[config.mk]
export PLATFORM = asap7
export DESIGN_NAME = encoder_8to3_drain
export DESIGN_NICKNAME = d
export VERILOG_FILES = /design/src/rtl/encoder_pkg.sv /design/src/rtl/priority_enc_4to2.sv /design/src/rtl/encoder_8to3_drain.sv
export SDC_FILE = /design/constraint.sdc
export NUM_CORES = 1
export LEC_CHECK = 0
export BUFFER_PORTS_ARGS = -buffer_cell BUFx3_ASAP7_75t_R
export CAP_MARGIN = 20
export CORE_ASPECT_RATIO = 1.1
export CORE_MARGIN = 1.5
export CORE_UTILIZATION = 50
export CORNER = TC
export CTS_CLUSTER_DIAMETER = 10
export CTS_CLUSTER_SIZE = 20
export DETAILED_ROUTE_END_ITERATION = 10
export GPL_TIMING_DRIVEN = 1
export PLACE_DENSITY = 0.79
export SYNTH_ARGS = -nofsm -noshare
export SYNTH_HDL_FRONTEND = slang
export SYNTH_HIERARCHICAL = 1
export SYNTH_MINIMUM_KEEP_SIZE = 0
export SYNTH_SLANG_ARGS = --single-unit
[constraint.sdc]
# times in ps, capacitances in fF
create_clock -name clk -period 420 [get_ports clk]
set_input_delay 63 -clock clk [delete_from_list [all_inputs] [get_ports clk]]
set_output_delay 63 -clock clk [all_outputs]
set_load 3 [all_outputs]
[src/rtl/encoder_pkg.sv]
// encoder_pkg: shared widths, drain FSM states and popcount helper for the 8-to-3 encoder
package encoder_pkg;
    localparam int IN_W  = 8;
    localparam int IDX_W = 3;
    localparam int CNT_W = 4;
    typedef enum logic {IDLE, DRAIN} state_t;
    function automatic logic [CNT_W-1:0] popcount(input logic [IN_W-1:0] v);
        logic [CNT_W-1:0] p;
        p = '0;
        for (int i = 0; i < IN_W; i++) p = p + {{(CNT_W-1){1'b0}}, v[i]};
        return p;
    endfunction
endpackage

[src/rtl/priority_enc_4to2.sv]
// priority_enc_4to2: index of the lowest set bit of a 4-bit vector plus an any-set flag
module priority_enc_4to2 (
    input  logic [3:0] bits,
    output logic [1:0] idx,
    output logic       any
);
    assign any = |bits;
    assign idx = bits[0] ? 2'd0 : bits[1] ? 2'd1 : bits[2] ? 2'd2 : bits[3] ? 2'd3 : 2'd0;
endmodule

[src/rtl/encoder_8to3_drain.sv]
// encoder_8to3_drain: captures a request bitmap and drains it as a stream of indices, lowest first
module encoder_8to3_drain
    import encoder_pkg::*;
(
    input  logic             clk,
    input  logic             rst,
    input  logic             req_valid,
    input  logic [IN_W-1:0]  req_bits,
    output logic             req_ready,
    output logic             idx_valid,
    output logic [IDX_W-1:0] idx,
    output logic             idx_last,
    input  logic             idx_ready,
    output logic [CNT_W-1:0] count,
    output logic             zero_err
);
    state_t          state, state_nx;
    logic [IN_W-1:0] pending;
    logic [1:0]      lo_idx, hi_idx;
    logic            lo_any, hi_any, take, beat;

    priority_enc_4to2 u_lo (.bits(pending[3:0]), .idx(lo_idx), .any(lo_any));
    priority_enc_4to2 u_hi (.bits(pending[7:4]), .idx(hi_idx), .any(hi_any));

    assign take = req_ready && req_valid;
    assign beat = idx_valid && idx_ready;

    always_ff @(posedge clk or posedge rst) begin
        if (rst) begin
            state    <= IDLE;
            pending  <= '0;
            count    <= '0;
            zero_err <= 1'b0;
        end else begin
            state    <= state_nx;
            zero_err <= take && req_bits == '0;
            if (take && req_bits != '0) begin
                pending <= req_bits;
                count   <= popcount(req_bits);
            end else if (beat) begin
                pending <= pending & (pending - 1'b1);
            end
        end
    end

    always_comb begin
        state_nx = state;
        if (state == IDLE) state_nx = (take && req_bits != '0) ? DRAIN : IDLE;
        else               state_nx = (beat && idx_last) ? IDLE : DRAIN;
    end

    // An empty pending vector (IDLE only) encodes to 0 since hi_any is then clear
    always_comb begin
        req_ready = state == IDLE;
        idx_valid = state == DRAIN;
        idx       = lo_any ? {1'b0, lo_idx} : {hi_any, hi_idx};
        idx_last  = idx_valid && (pending & (pending - 1'b1)) == '0;
    end
endmodule

==> flow_metrics.tcl, run 1 <==
set metrics [dict create \
    critical_path_class "in2reg" \
    firstDrtPassIters 4 \
    cts_sinks 14 \
    required_ps 458 \
    clockRootBuffer "BUFx2" \
    yosys.area_share.adder_pct 5.110 \
    power_mw 0.2957 \
    finalCritPeriodShare_pct 93.48 \
    seq_area_frac_synth_pct 36.47 \
    end_kind "flip-flop" \
    htree_num_levels 1 \
    wire_per_inst_um 1.479 \
    die_area_um2 70.49 \
    whs_endpoint "pending[1]" \
    grt_pass1_vias 1089 \
    nets 170 \
    hp-start "req_bits[1]" \
    drv_slew 0 \
    p_leak_nw 12.11 \
    ff2ff_path_depth 4 \
    drv_cap 0 \
    grt_usage_pct 5.343 \
    synth-main-ff-cell "DFFASRHQNx1" \
    via_count 1165 \
    viasPerCell 6.005 \
    final_cell_mix "INVx1 (27), BUFx3 (24), DFFASRHQNx1 (14), TIEHIx1 (14), NAND2x1 (8)" \
    critPathArrivalTime_ps 431 \
    hold_viol_final 0 \
    drive_gt1_share_pct 34.42 \
    rsz0062_at_grt "false" \
    dp.cells 190 \
    synthXorXnorAreaFrac_pct 4.409 \
    reg2reg_slack_ps 179 \
    final_common_cell "INVx1" \
    synth_top_cell_area_share_pct 36.47 \
    outcome "finished clean" \
    grt_overflow 0 \
    p_per_area_nw_per_um2 15930 \
    ant_nets 0 \
    grt_pass1_wl_um 495 \
    cts_tree "done" \
    cts_resized 0 \
    reg2reg_to "count[2]" \
    core_um2 27.70 \
    post-dp-hpwl_um 240 \
    antenna_cells 0 \
    final_cells 194 \
    relSlewSlack_pct 58.41 \
    busiest_layer "M2" \
    rr_startpoint "idx_valid" \
    critPathLaunchType "input pin" \
    die_w_um 8.143 \
    synth_compound_area_share_pct 19.34 \
    syn_avg_cell_area_um2 0.1265 \
    netSwitchingFraction_pct 42.37 \
    peakVddDrop_mv 7.813 \
    grtUsagem3_pct 10.50 \
    die_h_um 8.657 \
    drt_iter0_drc 12 \
    area_growth_pct 27.55 \
    pin_count 23 \
    place.gp.congestion 0.4763 \
    synth_seq_cells 14 \
    numCtsBuffers 3 \
    intPower_mw 0.1704 \
    period_minus_slack_ps 392.6 \
    clkTransAtPathRegs_ps 27 \
    synthArstFlopShare_pct 100.0 \
    holdPathStages 2 \
    setup_viol 0 \
    synthTopCellsByArea "DFFASRHQNx1 (36%), INVx1 (8.1%), NAND2x1 (4.8%), FAx1 (4.2%), NOR2x1 (4.2%)" \
    synth_top_cell_by_area "DFFASRHQNx1" \
    m2_usage_pct 11.41 \
    yosysUniqueCellTypes 29 \
    wirelength_um 287 \
    post-cts-setup-buffers 0 \
    num_rows 20 \
    syn_inst 115 \
    synth_comb_area_leader "simple AND/OR/NAND/NOR gates" \
    yosys_warnings 34 \
    hp-class "in2reg" \
    p_comb_share_pct 62.6 \
    grt_start_max_net_pins 19 \
    grt.m4_usage_pct 2.198 \
    post-route-drc-count 0 \
    clock_latency_ps 43 \
    clkPwrFrac_pct 9.6 \
    port_buffers 22 \
    finClkSkew_ps 3.090 \
    cts_hold_buf 0 \
    fmax_mhz 2547 \
    synth-simple-area-share_pct 24.75 \
    initial_core_util_pct 52.53 \
    worst_pin_slew_ps 133.1 \
    switchingPower_mw 0.1253 \
    path_max_fanout 4 \
    clockBufferDepth 2 \
    syn_area_um2 14.55 \
    seqPwrFrac_pct 27.7 \
]
critical path, cell delays in order:
cell and delay [ps]:
BUFx3 14, INVx1 12, FAx1 71, FAx1 66, INVx1 22, FAx1 62
INVx1 24, AND5x1 43, NOR2x1 16, AO22x2 36
synth_stat cells (2+ instances only):
cell type	n
DFFASRHQNx1	14
OA211x2	2
AND5x1	2
AND2x2	6
OR4x2	3
AO21x1	5
FAx1	3
AND3x1	5
OA21x2	4
INVx1	27
AO32x1	5
NAND2x1	8
AND4x1	3
XNOR2x2	3
NOR2x1	7
AO32x2	3
AOI21x1	3
routing by layer:
layer  vias to the layer above  wire, um
M1                         445         -
M3                          71       144
M4                          18        29
M7                           -         0
M6                           0         0
M2                         631       100
M5                           0        12
power groups by stage:
stage                     logic (mW)  clock network (mW)  registers, mW
after floorplan                0.147                   0         0.0787
after CTS                      0.186              0.0288         0.0817
after global routing           0.194              0.0303         0.0833
after global placement         0.183                   0         0.0824
final                          0.185              0.0285         0.0820
after detailed placement       0.186                   0         0.0828
worst max path at each step:
stage	from	endpoint	slack, ps
3_3_place_gp	req_bits[1]	count[3]	0.5
3_5_place_dp	req_bits[1]	count[3]	-19
6_report	req_bits[1]	count[2]	27
4_1_cts	req_bits[1]	count[2]	28
5_1_grt	req_bits[1]	count[2]	9
2_1_floorplan	req_bits[1]	count[3]	27
cell families (layout without fill, tap and decap cells):
logic type	after synthesis	after routing
other	1	14
adder cells (fa/ha/maj)	4	4
AND/OR/NAND/NOR	38	38
AO/OA/AOI/OAI	25	25
XOR/XNOR	4	4
flip-flops	14	14
buffers and inverters	29	55
registers in the layout, indices dropped and copies added (netlist names):
register	count
pending	8
zero_err	1
idx_valid	1
count	4
final cells by class:
type / count / area (um^2)
Clock buffer: 4 / 0.3937
Fill cell: 166 / 9.142
Tap cell: 40 / 1.166
Sequential cell: 14 / 5.307
Timing Repair Buffer: 24 / 2.100
Multi-Input combinational cell: 71 / 7.800
Inverter: 27 / 1.181
Tie cell: 14 / 0.6124
per-stage QoR:
stage          TNS, ps  area (um^2)  util (%)  hold WS [ps]  setup WS (ps)
2_1_floorplan        0        15.12         -         56.17          27.38
3_3_place_gp         0        18.17     65.58         58.23         0.5070
3_5_place_dp    -52.47        18.17     65.58         58.31         -19.27
4_1_cts              0        18.56     67.00         34.78          28.45
5_1_grt              0        18.56     67.00         32.88          9.194
6_report             0        18.56     67.00         35.58          27.37
No activity file was read; power rests on OpenSTA's default activity.
==> inputs of run 2 (changes only) <==
- CORE_UTILIZATION: 50 -> 55
- PLACE_DENSITY: 0.79 -> 0.85
==> flow_metrics.tcl, run 2 (synthesis results as in run 1) <==
set metrics [dict create \
    outcome "finished clean" \
    htree_num_levels 1 \
    grt_start_max_net_pins 19 \
    clockBufferDepth 2 \
    via_count 1175 \
    num_rows 19 \
    holdPathStages 2 \
    reg2reg_slack_ps 179 \
    wl_m2_um 92 \
    hp-start "req_bits[1]" \
    die_area_um2 66.35 \
    grt_pass1_vias 1143 \
    ff2ff_path_depth 4 \
    design_area_um2 18.50 \
    slowest_delay_ps 70 \
    post-route-drc-count 0 \
    required_ps 458 \
    post-cts-setup-buffers 0 \
    post_dp_cell_area_um2 18.11 \
    peakVddDrop_mv 7.067 \
    hp-class "in2reg" \
    grt_usage_pct 5.890 \
    cts_tree "done" \
    rsz0062_at_grt "false" \
    pin_count 23 \
    route.m4.wl_um 35 \
    viasPerCell 6.120 \
    critical_path_class "in2reg" \
    p_per_area_nw_per_um2 16050 \
    largest_reg_flops 8 \
    hold_viol_final 0 \
    wirelength_um 289 \
    rr_startpoint "idx_valid" \
    relSlewSlack_pct 57.98 \
    crit_chain "BUFx3 -> INVx1 -> FAx1 -> FAx1 -> INVx1 -> FAx1 -> INVx1 -> AND5x1 -> NOR2x1 -> AO22x2" \
    clockRootBuffer "BUFx2" \
    die_h_um 8.394 \
    fmax_mhz 2596 \
    final_cell_mix "INVx1 (27), BUFx3 (24), DFFASRHQNx1 (14), TIEHIx1 (14), NAND2x1 (8)" \
    grt_pass1_wl_um 503 \
    finClkSkew_ps 3.650 \
    clock_latency_ps 43 \
    grt_overflow 0 \
    place.gp.congestion 0.5135 \
    postLayoutSetupSlackWorst_ps 34.73 \
    reg_top3 "pending x8, count x4" \
    final_common_cell "INVx1" \
    cts_hold_buf 0 \
    path_max_fanout 4 \
    wire_per_inst_um 1.505 \
    antenna_cells 0 \
    end_kind "flip-flop" \
    setup_viol 0 \
    preCtsSetupSlack_ps -13.34 \
    whs_endpoint "pending[1]" \
    finalCritPeriodShare_pct 91.73 \
    nets 170 \
    port_buffers 22 \
    post-dp-hpwl_um 232.2 \
    ant_nets 0 \
    die_w_um 7.904 \
    area_growth_pct 27.15 \
    hold_ws_ps 35.01 \
    period_minus_slack_ps 385.3 \
    drt_iter0_drc 25 \
    wl_m3_um 144 \
    clkTransAtPathRegs_ps 28 \
    p_leak_nw 12.11 \
    slowest_stage "FAx1" \
    numCtsBuffers 3 \
    core_um2 24.93 \
    firstDrtPassIters 4 \
    cts_sinks 14 \
    reg2reg_to "count[2]" \
    worst_pin_slew_ps 134.5 \
    worstPathBufferInverterCount 4 \
    drive_gt1_share_pct 34.42 \
    critPathLaunchType "input pin" \
    fin_util_pct 74.21 \
    cpLargestDelayFamily "adder cells" \
    critPathArrivalTime_ps 423 \
    top_register "pending" \
    drv_cap 0 \
    power_mw 0.2969 \
    drv_slew 0 \
    initial_core_util_pct 58.36 \
    cts_resized 0 \
]
run 2: cell counts in the layout (fill, tap and decap cells not counted):
Identical to the previous run, type by type.
run 2: stage by stage:
step | TNS [ps] | cells
after CTS | 0 | 192
after global routing | 0 | 192
after global placement | -0.1399 | 188
after detailed placement | -34.77 | 188
final | 0 | 192
after floorplan | 0 | 128
run 2: cell type report:
class | instances | area [um^2]
multi-input combinational | 71 | 7.800
fill | 139 | 6.430
sequential | 14 | 5.307
timing repair buffer | 24 | 2.100
inverter | 27 | 1.181
tap | 38 | 1.108
tie | 14 | 0.6124
clock buffer | 4 | 0.3937
run 2: metal layers:
layer / up-vias / share of wire (%) / track usage (%)
M1: 445 / - / -
M2: 614 / 32 / 12.08
M3: 97 / 50 / 11.99
M4: 19 / 12 / 2.115
M5: 0 / 5.9 / 2.564
M6: 0 / 0 / 0
M7: - / 0 / 0
run 2: worst max-delay path by stage:
stage	start	end	slack (ps)	depth (start not counted)
2_1_floorplan	req_bits[1]	count[3]	27	9
3_3_place_gp	req_bits[1]	count[3]	-0.1	10
3_5_place_dp	req_bits[1]	count[3]	-13	10
4_1_cts	req_bits[1]	count[2]	35	10
5_1_grt	req_bits[1]	count[2]	16	10
6_report	req_bits[1]	count[2]	35	10
run 2: where the power goes:
group	internal (mW)	switching, mW	total, mW
combinational	0.0939	0.0917	0.186
clock	0.0153	0.0133	0.0285
sequential	0.0612	0.0215	0.0827
run 2: worst register-to-register path, stage delays in order (launching register included):
cell and delay, ps:
DFFASRHQNx1 74, AND2x2 38, OAI21x1 57, NOR2x1 31, AO22x2 25
==> inputs of run 3 (changes only) <==
- SYNTH_HIERARCHICAL: 1 -> not set
- SYNTH_MINIMUM_KEEP_SIZE: 0 -> not set
==> flow_metrics.tcl, run 3 <==
set metrics [dict create \
    outcome "finished clean" \
    switchingPower_mw 0.1186 \
    rsz0062_at_grt "false" \
    grt_pass1_wl_um 471 \
    core_um2 25.21 \
    hold_viol_final 0 \
    post-route-drc-count 0 \
    syn_avg_cell_area_um2 0.1384 \
    clkPwrFrac_pct 9.9 \
    clock_latency_ps 43 \
    grt.m4_usage_pct 2.436 \
    p_per_area_nw_per_um2 15460 \
    die_area_um2 67.48 \
    drt_iter0_drc 26 \
    port_buffers 22 \
    p_leak_nw 11.70 \
    required_ps 445 \
    top_register "pending" \
    wire_per_inst_um 1.514 \
    grt_start_max_net_pins 19 \
    critical_path_class "in2reg" \
    synth_top_cell_area_share_pct 35.51 \
    pin_count 23 \
    critPathArrivalTime_ps 426 \
    yosys_warnings 1 \
    grtUsagem3_pct 11.92 \
    cts_sinks 14 \
    m2_usage_pct 10.26 \
    synthArstFlopShare_pct 100.0 \
    busiest_layer "M3" \
    intPower_mw 0.1656 \
    synth-main-ff-cell "DFFASRHQNx1" \
    post-dp-hpwl_um 230.5 \
    initial_core_util_pct 59.28 \
    clockRootBuffer "BUFx2" \
    cts_resized 0 \
    area_growth_pct 23.03 \
    cts_tree "done" \
    synth_seq_cells 14 \
    hp-class "in2reg" \
    numCtsBuffers 3 \
    ant_nets 0 \
    viasPerCell 6.027 \
    seq_area_frac_synth_pct 35.51 \
    finClkSkew_ps 3.301 \
    path_max_fanout 4 \
    drive_gt1_share_pct 37.24 \
    antenna_cells 0 \
    firstDrtPassIters 3 \
    reg_top3 "pending x8, count x4" \
    synth_top_cell_by_area "DFFASRHQNx1" \
    clkTransAtPathRegs_ps 26 \
    worst_pin_slew_ps 142.0 \
    grt_overflow 0 \
    fmax_mhz 2491 \
    power_mw 0.2842 \
    seqPwrFrac_pct 32.8 \
    htree_num_levels 1 \
    syn_inst 108 \
    cts_hold_buf 0 \
    final_common_cell "BUFx3" \
    num_rows 19 \
    drv_cap 0 \
    synth_common_cells "INVx1 (17), DFFASRHQNx1 (14), AO32x1 (9), NAND2x1 (8)" \
    synthTopCellsByArea "DFFASRHQNx1 (36%), AO32x1 (7.0%), BUFx6f (5.9%), INVx1 (5.0%), NAND2x1 (4.7%)" \
    setup_viol 0 \
    place.gp.congestion 0.5001 \
    final_cells 183 \
    nets 161 \
    end_kind "flip-flop" \
    finalCritPeriodShare_pct 95.58 \
    period_minus_slack_ps 401.5 \
    final_cell_mix "BUFx3 (27), INVx1 (17), DFFASRHQNx1 (14), TIEHIx1 (14), AO32x1 (9)" \
    grt_pass1_vias 1098 \
    drv_slew 0 \
    grt_usage_pct 5.475 \
    yosysUniqueCellTypes 28 \
    fillCellCount 135 \
    die_w_um 7.970 \
    syn_area_um2 14.94 \
    wirelength_um 277 \
    post-cts-setup-buffers 0 \
    clockBufferDepth 2 \
    die_h_um 8.467 \
    peakVddDrop_mv 6.353 \
    largest_reg_flops 8 \
    hold_ws_ps 31.96 \
    yosysMostFrequentCell "INVx1" \
    dp.cells 179 \
    netSwitchingFraction_pct 41.72 \
    relSlewSlack_pct 55.64 \
    p_comb_share_pct 57.4 \
    via_count 1103 \
    critPathLaunchType "input pin" \
]
-- run 3: cell count changes after synthesis, sizes merged, moves of 2 or more --
cell   before  now
OR4         4    2
AO21        5    2
OAI21       1    4
OA21        4    6
NOR2        7    5
INV        27   18
BUF         2    7
MAJ         1    3
XNOR2       3    0
-- run 3: cell type report --
cell class | count | area, um^2 | area share, %
Clock buffer | 4 | 0.3937 | 2.141
Inverter | 18 | 0.8019 | 4.362
Sequential cell | 14 | 5.307 | 28.87
Timing Repair Buffer | 27 | 2.362 | 12.85
Tie cell | 14 | 0.6124 | 3.331
Multi-Input combinational cell | 68 | 7.800 | 42.43
Tap cell | 38 | 1.108 | 6.027
-- run 3: critical path, cell delays in order --
cell and delay, ps:
BUFx3 15, INVx1 13, FAx1 59, FAx1 73
INVx1 20, FAx1 75, BUFx3 31, OR3x1 34
AOI21x1 16, OA31x2 27
-- run 3: through the flow --
stage          utilization, %  cell area [um^2]  setup TNS [ps]  setup slack (ps)
2_1_floorplan               -             15.51               0             9.642
3_3_place_gp            71.37             17.99          -10.34            -6.934
3_5_place_dp            71.37             17.99          -76.12            -26.89
4_1_cts                 72.93             18.39               0             19.66
5_1_grt                 72.93             18.39               0             7.020
6_report                72.93             18.39               0             18.55
-- run 3: cell families (layout without fill, tap and decap cells) --
group	Yosys count	count (layout)	synth area share [%]
and+or+nand+nor	31	31	20.39
DFF	14	14	35.51
AOI/OAI and AO/OA	29	29	22.93
xor gates and xnor gates	2	2	2.146
other	1	14	0.2927
buffers and inverters	25	49	12.00
adders and majority gates	6	6	6.732
-- run 3: metal layers --
metal	wire, um	share of wire [%]	vias up
M7	0	0	-
M6	0	0	0
M5	12	4.3	0
M4	29	10	14
M3	146	53	67
M2	89	32	596
M1	-	-	426
-- run 3: final timing paths --
kind	startpoint	endpoint	slack (ps)	depth (start not counted)
worst max-delay path	req_bits[1]	count[1]	19	10
worst min-delay path	idx_ready	idx_valid	32	2
worst max register to register	idx_valid	count[1]	159	4
worst min register to register	count[0]	count[0]	70	2
max in group asynchronous	rst	count[2]	353	2
min in group asynchronous	rst	count[0]	42	2
-- run 3: power by group through the flow --
stage | clock network (mW) | registers (mW) | logic (mW)
floorplan | 0 | 0.0794 | 0.154
global placement | 0 | 0.0934 | 0.162
detailed placement | 0 | 0.0944 | 0.164
CTS | 0.0282 | 0.0932 | 0.165
global route | 0.0296 | 0.0951 | 0.171
finish | 0.0281 | 0.0931 | 0.163
